[src/rtl/fp16_accum.sv]
// FP16 (1/5/10, bias 15) sequential accumulator: each accepted product is added into
// acc through an align/add/normalize FSM; full flags a complete dot product.
module fp16_accum #(
    parameter int N_TERMS = 8,
    parameter int CNT_W   = 4
) (
    input  logic             clk,
    input  logic             reset,
    input  logic             clear,
    input  logic             enable,
    input  logic [15:0]      f_in,
    input  logic             v_in,
    output logic             busy,
    output logic             done,
    output logic             full,
    output logic [CNT_W-1:0] count,
    output logic [15:0]      acc,
    output logic             v
);

    typedef enum logic [2:0] {IDLE, ALIGN, ADD, NORM, WRITE} state_t;

    state_t           state_reg;
    logic [15:0]      opnd_reg;
    logic [15:0]      acc_reg;
    logic [15:0]      result_reg;
    logic [CNT_W-1:0] count_reg;
    logic             done_reg;
    logic             full_reg;
    logic             v_reg;
    logic             big_sign_reg;
    logic             sub_reg;
    logic [5:0]       exp_reg;
    logic [11:0]      big_mant_reg;
    logic [11:0]      small_mant_reg;
    logic [11:0]      sum_reg;

    // Operand decode and alignment: exp==0 means zero, no subnormals.
    logic [4:0]  a_exp, b_exp, big_exp_next, small_exp_next, diff_next;
    logic [10:0] a_mant, b_mant;
    logic [11:0] big_mant_next, small_mant_next;
    logic        big_sign_next;
    logic [CNT_W-1:0] count_next;

    always_comb begin
        a_exp  = acc_reg[14:10];
        b_exp  = opnd_reg[14:10];
        a_mant = (a_exp == 5'd0) ? 11'd0 : {1'b1, acc_reg[9:0]};
        b_mant = (b_exp == 5'd0) ? 11'd0 : {1'b1, opnd_reg[9:0]};
        if ({b_exp, b_mant} > {a_exp, a_mant}) begin
            big_sign_next  = opnd_reg[15];
            big_exp_next   = b_exp;
            big_mant_next  = {1'b0, b_mant};
            small_exp_next = a_exp;
            small_mant_next = {1'b0, a_mant};
        end else begin
            big_sign_next  = acc_reg[15];
            big_exp_next   = a_exp;
            big_mant_next  = {1'b0, a_mant};
            small_exp_next = b_exp;
            small_mant_next = {1'b0, b_mant};
        end
        diff_next = big_exp_next - small_exp_next;
        if (diff_next >= 5'd12)
            small_mant_next = 12'd0;
        else
            small_mant_next = small_mant_next >> diff_next;
        count_next = count_reg + CNT_W'(1);
    end

    always_ff @(posedge clk) begin
        if (reset || clear) begin
            state_reg      <= IDLE;
            opnd_reg       <= 16'h0000;
            acc_reg        <= 16'h0000;
            result_reg     <= 16'h0000;
            count_reg      <= '0;
            done_reg       <= 1'b0;
            full_reg       <= 1'b0;
            v_reg          <= 1'b0;
            big_sign_reg   <= 1'b0;
            sub_reg        <= 1'b0;
            exp_reg        <= 6'd0;
            big_mant_reg   <= 12'd0;
            small_mant_reg <= 12'd0;
            sum_reg        <= 12'd0;
        end else begin
            done_reg <= 1'b0;
            case (state_reg)
                IDLE: begin
                    if (enable && !full_reg) begin
                        opnd_reg <= f_in;
                        if (v_in)
                            v_reg <= 1'b1;
                        state_reg <= ALIGN;
                    end
                end
                ALIGN: begin
                    big_sign_reg   <= big_sign_next;
                    sub_reg        <= acc_reg[15] ^ opnd_reg[15];
                    exp_reg        <= {1'b0, big_exp_next};
                    big_mant_reg   <= big_mant_next;
                    small_mant_reg <= small_mant_next;
                    state_reg      <= ADD;
                end
                ADD: begin
                    sum_reg   <= sub_reg ? big_mant_reg - small_mant_reg
                                         : big_mant_reg + small_mant_reg;
                    state_reg <= NORM;
                end
                NORM: begin
                    // One normalisation step per cycle; every exit goes to WRITE.
                    if (sum_reg[11]) begin
                        if (exp_reg >= 6'd30) begin
                            v_reg      <= 1'b1;
                            result_reg <= {big_sign_reg, 15'h7BFF};
                            state_reg  <= WRITE;
                        end else begin
                            sum_reg <= sum_reg >> 1;
                            exp_reg <= exp_reg + 6'd1;
                        end
                    end else if (sum_reg == 12'd0) begin
                        result_reg <= 16'h0000;
                        state_reg  <= WRITE;
                    end else if (!sum_reg[10]) begin
                        if (exp_reg <= 6'd1) begin
                            result_reg <= 16'h0000;
                            state_reg  <= WRITE;
                        end else begin
                            sum_reg <= sum_reg << 1;
                            exp_reg <= exp_reg - 6'd1;
                        end
                    end else begin
                        if (exp_reg > 6'd30) begin
                            v_reg      <= 1'b1;
                            result_reg <= {big_sign_reg, 15'h7BFF};
                        end else begin
                            result_reg <= {big_sign_reg, exp_reg[4:0], sum_reg[9:0]};
                        end
                        state_reg <= WRITE;
                    end
                end
                WRITE: begin
                    acc_reg   <= result_reg;
                    count_reg <= count_next;
                    done_reg  <= 1'b1;
                    if (count_next == CNT_W'(N_TERMS))
                        full_reg <= 1'b1;
                    state_reg <= IDLE;
                end
                default: state_reg <= IDLE;
            endcase
        end
    end

    assign busy  = (state_reg != IDLE);
    assign done  = done_reg;
    assign full  = full_reg;
    assign count = count_reg;
    assign acc   = acc_reg;
    assign v     = v_reg;

endmodule
[config.mk]
export PLATFORM = asap7
export DESIGN_NAME = fp16_accum
export DESIGN_NICKNAME = d
export VERILOG_FILES = /design/src/rtl/fp16_accum.sv
export SDC_FILE = /design/constraint.sdc
export NUM_CORES = 1
export LEC_CHECK = 0
export BUFFER_PORTS_ARGS = -buffer_cell BUFx2_ASAP7_75t_R
export CORE_ASPECT_RATIO = 0.6
export CORE_UTILIZATION = 65
export CORNER = WC
export CTS_BUF_LIST = BUFx4_ASAP7_75t_R
export DETAILED_ROUTE_END_ITERATION = 8
export GPL_TIMING_DRIVEN = 0
export PLACE_DENSITY_LB_ADDON = 0.3
export RECOVER_POWER = 50
export SLEW_MARGIN = 30
export SYNTH_ARGS = -nofsm -noshare
export SYNTH_HDL_FRONTEND = slang
export SYNTH_SLANG_ARGS = --single-unit
export TNS_END_PERCENT = 50
[constraint.sdc]
# times in ps, capacitances in fF
create_clock -name clk -period 1655 [get_ports clk]
set_clock_uncertainty 20 [all_clocks]
set_input_delay 331 -clock clk [delete_from_list [all_inputs] [get_ports clk]]
set_output_delay 331 -clock clk [all_outputs]
set_load 10 [all_outputs]
==> results of run 1 <==
## final cells by class
class,count,area (um2)
fillers,934,49.4
well taps,74,2.16
plain buffers,150,11.9
clock buffers,9,0.919
multi-input cells,614,69.0
repair buffers,44,3.21
flip-flops and latches,100,29.2
inverters,75,3.28
clock inverters,6,1.01
## critical path: stages (launching register included)
cell and delay, ps:
DFFHQNx1 92, BUFx2 56, AND5x1 101, BUFx6f 54
OR2x2 46, XOR2x2 47, OR4x1 75, OR3x1 61
BUFx3 48, AND5x1 45, OR4x1 69, OR4x1 62
OA211x2 56, AOI211x1 23, OA22x2 39
## layout by cell type (no fill, tap or decap), drive strengths merged
cell type    n
AND2        36
OR2         34
BUF        203
AND4        10
NAND2       92
AO211        7
OAI22        4
AND5         8
OA31         1
OA21        35
AOI21       16
AO22        10
CKINVDC      2
OR3         27
NOR3         6
OA22         5
XOR2        14
AO21        34
NOR2        30
AND3        31
OR4         11
AOI221       6
AOI22        4
XNOR2       30
OA211       89
FA           4
OA221        4
AO221        9
NAND3        1
INV         79
OAI21       15
AO32        15
DFFHQN     100
AOI211       4
OR5          4
OA222        8
MAJ         10
## cell families after synthesis
family / synth area share
AO/OA/AOI/OAI: 0.290
XOR/XNOR: 0.0623
adder cells (fa/ha/maj): 0.0188
buffers and inverters: 0.133
flip-flops: 0.257
AND/OR/NAND/NOR: 0.238
## cell usage after synthesis, drive strengths merged (27+ instances only)
master,instances
BUF,150
DFFHQN,100
NAND2,92
OA211,89
INV,75
AND2,36
OA21,35
AO21,34
OR2,34
AND3,31
NOR2,30
XNOR2,30
OR3,27
## per-layer routing
metal  routed length [um]  up-vias  share of wire
M1                      -     3329              -
M2                   1020     4766           0.39
M3                   1090      676           0.42
M4                    464       32           0.18
M5                     23        0         0.0089
M6                      0        0              0
M7                      0        -              0
## how the worst max path moves through the flow
stage,startpoint,to,slack [ps],cells after the start
floorplan,small_mant_reg[0],sum_reg[11],832,17
global placement,acc[14],small_mant_reg[5],789,14
detailed placement,small_mant_reg[0],sum_reg[11],787,17
CTS,acc[14],small_mant_reg[6],776,14
global route,opnd_reg[12],small_mant_reg[6],706,14
finish,opnd_reg[12],small_mant_reg[2],734,14
## where the power goes
group,internal (mW),leakage (nW),switching [mW]
clock network,0.00953,24.4,0.0203
logic,0.0307,1480,0.0279
registers,0.0571,254,0.00111
total,0.0974,1760,0.0494
==> impl_metrics.json, run 1 <==
{
  "diodes": 0,
  "synth_async_sr_flop_share": 0,
  "syn_area_um2": 113,
  "place_ws_ps": 787,
  "postCtsHoldBufs": 0,
  "synth_nets": 964,
  "use_m2": 0.355,
  "p_leak_nw": 1760,
  "status": "finished clean",
  "nNetsFinal": 1019,
  "antenna_left": 0,
  "start_util": 0.668,
  "period_share": 0.556,
  "whs_ps": 77.0,
  "dieArea_um2": 233,
  "gp_congestion": 0.618,
  "grt_pass1_wl_um": 3980,
  "period_needed_ps": 921,
  "fmax_ghz": 1.09,
  "path_max_fanout": 10,
  "cts_setup_buffers": 0,
  "reg2reg_slack_ps": 734,
  "clk_pin_slew_worst_paths_ps": 46,
  "synth_cell_types": 46,
  "slew_violations": 0,
  "reg2reg_depth": 14,
  "grt.m3_usage": 0.234,
  "worstMarginPinSlew_ps": 173,
  "worstHoldStart": "v",
  "cts_sinks": 100,
  "yosysWarnings": 1,
  "synth_ff_type": "DFFHQNx1",
  "synth_top_area_frac": 0.257,
  "clock_path_buffers": 2,
  "critPathKind": "flop to flop",
  "hp-class": "flop to flop",
  "report.power.total_uw": 148,
  "setup_tns_ps": 0,
  "pin_count": 45,
  "clk_latency_ps": 103,
  "globalRoutem4Util": 0.0653,
  "syn_inst": 939,
  "ctsResizeCount": 0,
  "dp_hpwl_um": 2040,
  "grt_use_total": 0.137,
  "grt_start_max_net_pins": 18,
  "drcViolationCount": 0,
  "portBuffers": 44,
  "busiest_layer": "M2",
  "core-area_um2": 170,
  "synth_area_leaders": "DFFHQNx1, OA211x2, BUFx2",
  "end_kind": "flop",
  "vias_per_cell": 8.21,
  "instances_no_fill": 1072,
  "hold_viol_final": 0,
  "max-slew-margin-rel": 0.459,
  "worstHoldPathCells": 2,
  "row_count": 37,
  "h-tree-depth": 3,
  "fin_area_um2": 121,
  "avgRoutedWirePerCell_um": 2.42,
  "overflow": 0,
  "cap_viol_max_count": 0,
  "peakVddDrop_v": 0.000460,
  "powerDensity_nw_per_um2": 1230,
  "cts_root_buf": "BUFx4",
  "die_w_um": 19.1,
  "ys_seq_elements": 100,
  "cp-start-kind": "flop",
  "vias": 8803,
  "grt_pass1_vias": 7459,
  "yosys.area.top_type": "DFFHQNx1",
  "reg2reg_to": "small_mant_reg[2]",
  "die_h_um": 12.2,
  "drt-total-wl_um": 2600,
  "yosysSeqAreaShare": 0.257,
  "placed_cells": 1057,
  "critical_path_required_ps": 1716,
  "placed_cell_area_um2": 119,
  "syn_to_final_growth_pct": 6.27,
  "final_layout_size_suffix_gt1_frac": 0.486,
  "setup_violations": 0,
  "fin_ws_ps": 734,
  "cts_tree": "built",
  "hold_path_end": "v",
  "timing.rr.start": "opnd_reg[12]",
  "critPathArrivalTime_ps": 982,
  "numCtsBuffers": 9,
  "drtIter0Drc": 171,
  "rsz0062_at_grt": "no",
  "syn_area_per_cell_um2": 0.121,
  "drt-pass1-iter-count": 4,
  "fin_util": 0.709
}
(Power assumes the default switching activity.)
==> run 2, diff against run 1 <==
Settings changed: CORE_UTILIZATION 65 to 57.
Clock period 1655 ps to 810 ps, I/O delays scaled along.
==> run 2 against run 1 <==
- the run now ends with negative setup slack unresolved
- sequential share of layout area decreased by 1.0 points
- worst hold slack improved by 3.6 ps
- non-clock buffer count increased by 58
- first-iteration DRC count increased by 78%
- cell count increased by 6.1%
- critical path type unchanged
- largest power group unchanged
==> impl_metrics.json, run 2 (same netlist as run 1, synthesis figures left out) <==
{
  "max-slew-margin-rel": 0.614,
  "cp-start-kind": "flop",
  "end_kind": "flop",
  "report.power.total_uw": 315,
  "path_max_fanout": 5,
  "p_leak_nw": 1860,
  "status": "finished with violations",
  "fin_ws_ps": -6.92,
  "grt_start_max_net_pins": 18,
  "critical_path_required_ps": 874,
  "clk_pin_slew_worst_paths_ps": 53,
  "violations": "negative setup slack",
  "antenna_left": 0,
  "numCtsBuffers": 9,
  "whs_ps": 80.5,
  "setup_violations": 4,
  "instances_no_fill": 1137,
  "grt_use_total": 0.127,
  "final_layout_size_suffix_gt1_frac": 0.519,
  "m3RoutedLength_um": 1120,
  "nNetsFinal": 1077,
  "wl_m2_um": 1150,
  "cap_viol_max_count": 0,
  "avgRoutedWirePerCell_um": 2.42,
  "final_common_cell": "BUFx2",
  "cts_root_buf": "BUFx4",
  "slew_violations": 0,
  "core-area_um2": 196,
  "start_util": 0.579,
  "reg2reg_slack_ps": -7,
  "clk_latency_ps": 106,
  "drt-total-wl_um": 2750,
  "worstMarginPinSlew_ps": 124,
  "drtIter0Drc": 305,
  "wl_m4_um": 441,
  "h-tree-depth": 3,
  "drcViolationCount": 0,
  "clock_path_buffers": 2,
  "diodes": 0,
  "die_h_um": 12.9,
  "critPathArrivalTime_ps": 881,
  "die_w_um": 20.2,
  "drt-pass1-iter-count": 4,
  "fmax_ghz": 1.22,
  "grt_pass1_vias": 7737,
  "syn_to_final_growth_pct": 10.9,
  "peakVddDrop_v": 0.000989,
  "dp_hpwl_um": 2090,
  "row_count": 40,
  "cts_tree": "built",
  "powerDensity_nw_per_um2": 2500,
  "vias_per_cell": 7.97,
  "pin_count": 45,
  "period_needed_ps": 817,
  "grt_pass1_wl_um": 4140,
  "rsz0062_at_grt": "yes",
  "fin_util": 0.642,
  "gp_congestion": 0.625,
  "cts_sinks": 100,
  "hp-class": "flop to flop",
  "critPathKind": "flop to flop",
  "overflow": 0,
  "portBuffers": 44,
  "placed_cells": 1063,
  "dieArea_um2": 261,
  "period_share": 1.01,
  "hold_viol_final": 0,
  "layout_common_cells": "BUFx2, DFFHQNx1, NAND2x1",
  "postCtsHoldBufs": 0,
  "vias": 9066
}
run 2: changes by cell type in the layout (fill, tap and decap cells not counted), sizes merged:
| cell | change |
|---|---|
| INV | +3 |
| CKINVDC | -2 |
| BUF | +58 |
run 2: worst paths after layout:
check | start | end | depth (start not counted)
worst max register to register | opnd_reg[11] | small_mant_reg[6] | 15
worst max-delay path | opnd_reg[11] | small_mant_reg[6] | 15
worst min register to register | v | v | 2
worst min-delay path | v | v | 2
run 2: report_power, final:
part / leakage (nW) / internal (mW) / switching [mW] / total (mW)
clock network: 25.1 / 0.0196 / 0.0424 / 0.0620
logic: 1580 / 0.0714 / 0.0604 / 0.133
registers: 254 / 0.117 / 0.00241 / 0.119
total: 1860 / 0.208 / 0.105 / 0.315
run 2: what timing repair did:
action / in CTS / in global routing
setup buffers: 39 / 24
gates resized for setup: 20 / 7
pin swaps: 16 / 22
gates cloned: 1 / 1
endpoints found under the setup margin: 15 / 12
run 2: through the flow:
step / worst slack (ps) / instance area, um2 / TNS [ps]
after floorplan: -10.2 / 113 / -10.2
after global placement: -63.4 / 119 / -646
after detailed placement: -61.2 / 119 / -631
after CTS: 0.115 / 124 / 0
after global routing: -22.1 / 126 / -118
final: -6.92 / 126 / -14.7
run 2: area by class of cell:
cell class	instances	area (um2)
inverter	75	3.30
clock inverter	7	0.627
buffer	143	11.5
tap	80	2.33
clock buffer	9	0.919
fill	1057	70.2
sequential	100	29.2
multi-input combinational	614	69.7
timing repair buffer	109	8.22
run 2: per-layer routing:
layer  vias to the layer above  share of wire  track usage
M4                          43           0.16       0.0544
M6                           0        0.00073            0
M5                           2          0.010       0.0153
M2                        4854           0.42        0.339
M7                           -              0            0
M1                        3447              -            -
M3                         720           0.41        0.216
run 2: critical path, stage by stage, from the launching register on:
cell and delay, ps:
DFFHQNx1 91, BUFx6f 33, AND5x2 73, BUFx3 43, NOR2x1 24, XNOR2x2 48, OR4x1 74, OR3x1 58
BUFx3 34, AND5x1 37, OR4x1 74, OR4x1 63, OA21x2 32, OAI21x1 20, AO32x1 40, BUFx3 25
==> run 3, diff against run 2 <==
Settings changed: GPL_TIMING_DRIVEN 0 to 1, REMOVE_ABC_BUFFERS from default to 1.
==> run 3 against run 2 <==
- largest power group unchanged
- the flow now finishes without violations
- clock-buffer cell count increased by 1
- cell area decreased by 7.0%
- utilization shrank 4.5 points
- die area did not move
- worst hold slack lost 1.0 ps
- register-to-register slack better by 12 ps
==> impl_metrics.json, run 3 (same netlist as run 1, synthesis figures left out) <==
{
  "hold_path_end": "big_mant_reg[10]",
  "grt_pass1_vias": 7339,
  "critPathKind": "flop to flop",
  "m3RoutedLength_um": 1130,
  "clk_pin_slew_worst_paths_ps": 51,
  "cts_sinks": 100,
  "report.power.total_uw": 310,
  "max-slew-margin-rel": 0.373,
  "overflow": 0,
  "diodes": 0,
  "fin_util": 0.597,
  "postCtsHoldBufs": 0,
  "fillers": 1017,
  "final_common_cell": "BUFx2",
  "powerDensity_nw_per_um2": 2650,
  "worstHoldStart": "big_mant_reg[10]",
  "numCtsBuffers": 9,
  "whs_ps": 79.5,
  "drtIter0Drc": 280,
  "drt-pass1-iter-count": 4,
  "core-area_um2": 196,
  "cp-start-kind": "flop",
  "status": "finished clean",
  "antenna_left": 0,
  "peakVddDrop_v": 0.000996,
  "syn_to_final_growth_pct": 3.07,
  "critPathArrivalTime_ps": 866,
  "slew_violations": 0,
  "worstHoldPathCells": 1,
  "wl_m4_um": 374,
  "die_w_um": 20.2,
  "drcViolationCount": 0,
  "portBuffers": 44,
  "nNetsFinal": 956,
  "dieArea_um2": 261,
  "avgRoutedWirePerCell_um": 2.52,
  "cts_root_buf": "BUFx4",
  "path_max_fanout": 5,
  "hp-class": "flop to flop",
  "h-tree-depth": 3,
  "die_h_um": 12.9,
  "reg2reg_to": "small_mant_reg[2]",
  "instances_no_fill": 1016,
  "clk_latency_ps": 104,
  "end_kind": "flop",
  "row_count": 40,
  "reg2reg_depth": 12,
  "cts_tree": "built",
  "reg2reg_slack_ps": 5,
  "worstMarginPinSlew_ps": 201,
  "layout_common_cells": "BUFx2, DFFHQNx1, NAND2x1",
  "rsz0062_at_grt": "yes",
  "vias_per_cell": 8.50,
  "period_share": 0.994,
  "topRoutingLayerUsed": "M5",
  "wl_m2_um": 1030,
  "pin_count": 45,
  "fmax_ghz": 1.24,
  "period_needed_ps": 805,
  "hold_viol_final": 0,
  "dp_hpwl_um": 1940,
  "final_layout_size_suffix_gt1_frac": 0.456,
  "start_util": 0.579,
  "grt_start_max_net_pins": 31,
  "grt_pass1_wl_um": 3850,
  "timing.rr.start": "opnd_reg[11]",
  "grt_use_total": 0.115,
  "gp_congestion": 0.656,
  "p_leak_nw": 1600,
  "setup_violations": 0,
  "cap_viol_max_count": 0,
  "placed_cells": 975,
  "clock_path_buffers": 2,
  "vias": 8641,
  "critical_path_required_ps": 871,
  "drt-total-wl_um": 2570
}
run 3: cell types whose count changed in the layout (fill, tap and decap cells not counted), sizes merged:
cell / previous run / this run
INV: 82 / 77
AND5: 8 / 9
CKINVDC: 0 / 4
BUF: 261 / 140
run 3: where the power goes:
part | internal (mW) | switching, mW
clock | 0.0219 | 0.0444
sequential | 0.117 | 0.00258
combinational | 0.0663 | 0.0565
run 3: layer usage:
layer / vias to the layer above / track usage
M1: 3209 / -
M2: 4706 / 0.302
M3: 674 / 0.207
M4: 52 / 0.0371
M5: 0 / 0.0171
M6: 0 / 0
M7: - / 0
run 3: through the flow:
step / setup TNS, ps / setup slack (ps) / instance area (um2)
after floorplan: -922 / -103 / 102
after global placement: 0 / 10.4 / 111
after detailed placement: 0 / 2.70 / 112
after CTS: 0 / 0.688 / 115
after global routing: -35.4 / -12.8 / 117
final: 0 / 5.00 / 117
run 3: repair_timing:
action / 4_1_cts / 5_1_grt
setup buffers: 4 / 20
pin swaps: 4 / 22
endpoints found under the hold margin: 0 / 0
endpoints found under the setup margin: 4 / 11
cloned: 0 / 1
resized for setup: 1 / 10
run 3: critical path, stage by stage, from the launching register on:
cell and delay, ps:
DFFHQNx1 99, BUFx3 45, XOR2x2 44, OR5x1 82, AO21x1 46, OR5x1 90, OR3x1 68, AND5x1 42
OR4x1 67, OR4x1 62, OA211x2 56, AOI211x1 22, OA22x2 38
run 3: cell type report:
class,instances,area [um2],share of cell area
Clock buffer,10,1.02,0.00873
Clock inverter,6,1.49,0.0127
Inverter,75,3.28,0.0281
Multi-Input combinational cell,615,69.5,0.595
Sequential cell,100,29.2,0.249
Tap cell,80,2.33,0.0200
Timing Repair Buffer,130,10.1,0.0864
run 3: worst max path at each step:
| stage | from | endpoint | slack [ps] | cells past startpoint |
|---|---|---|---|---|
| 3_5_place_dp | opnd_reg[13] | small_mant_reg[1] | 3 | 12 |
| 3_3_place_gp | opnd_reg[13] | small_mant_reg[1] | 10 | 12 |
| 5_1_grt | sub_reg | sum_reg[11] | -13 | 15 |
| 2_1_floorplan | acc[12] | small_mant_reg[1] | -103 | 11 |
| 6_report | opnd_reg[11] | small_mant_reg[2] | 5 | 12 |
| 4_1_cts | sub_reg | sum_reg[11] | 0.7 | 15 |
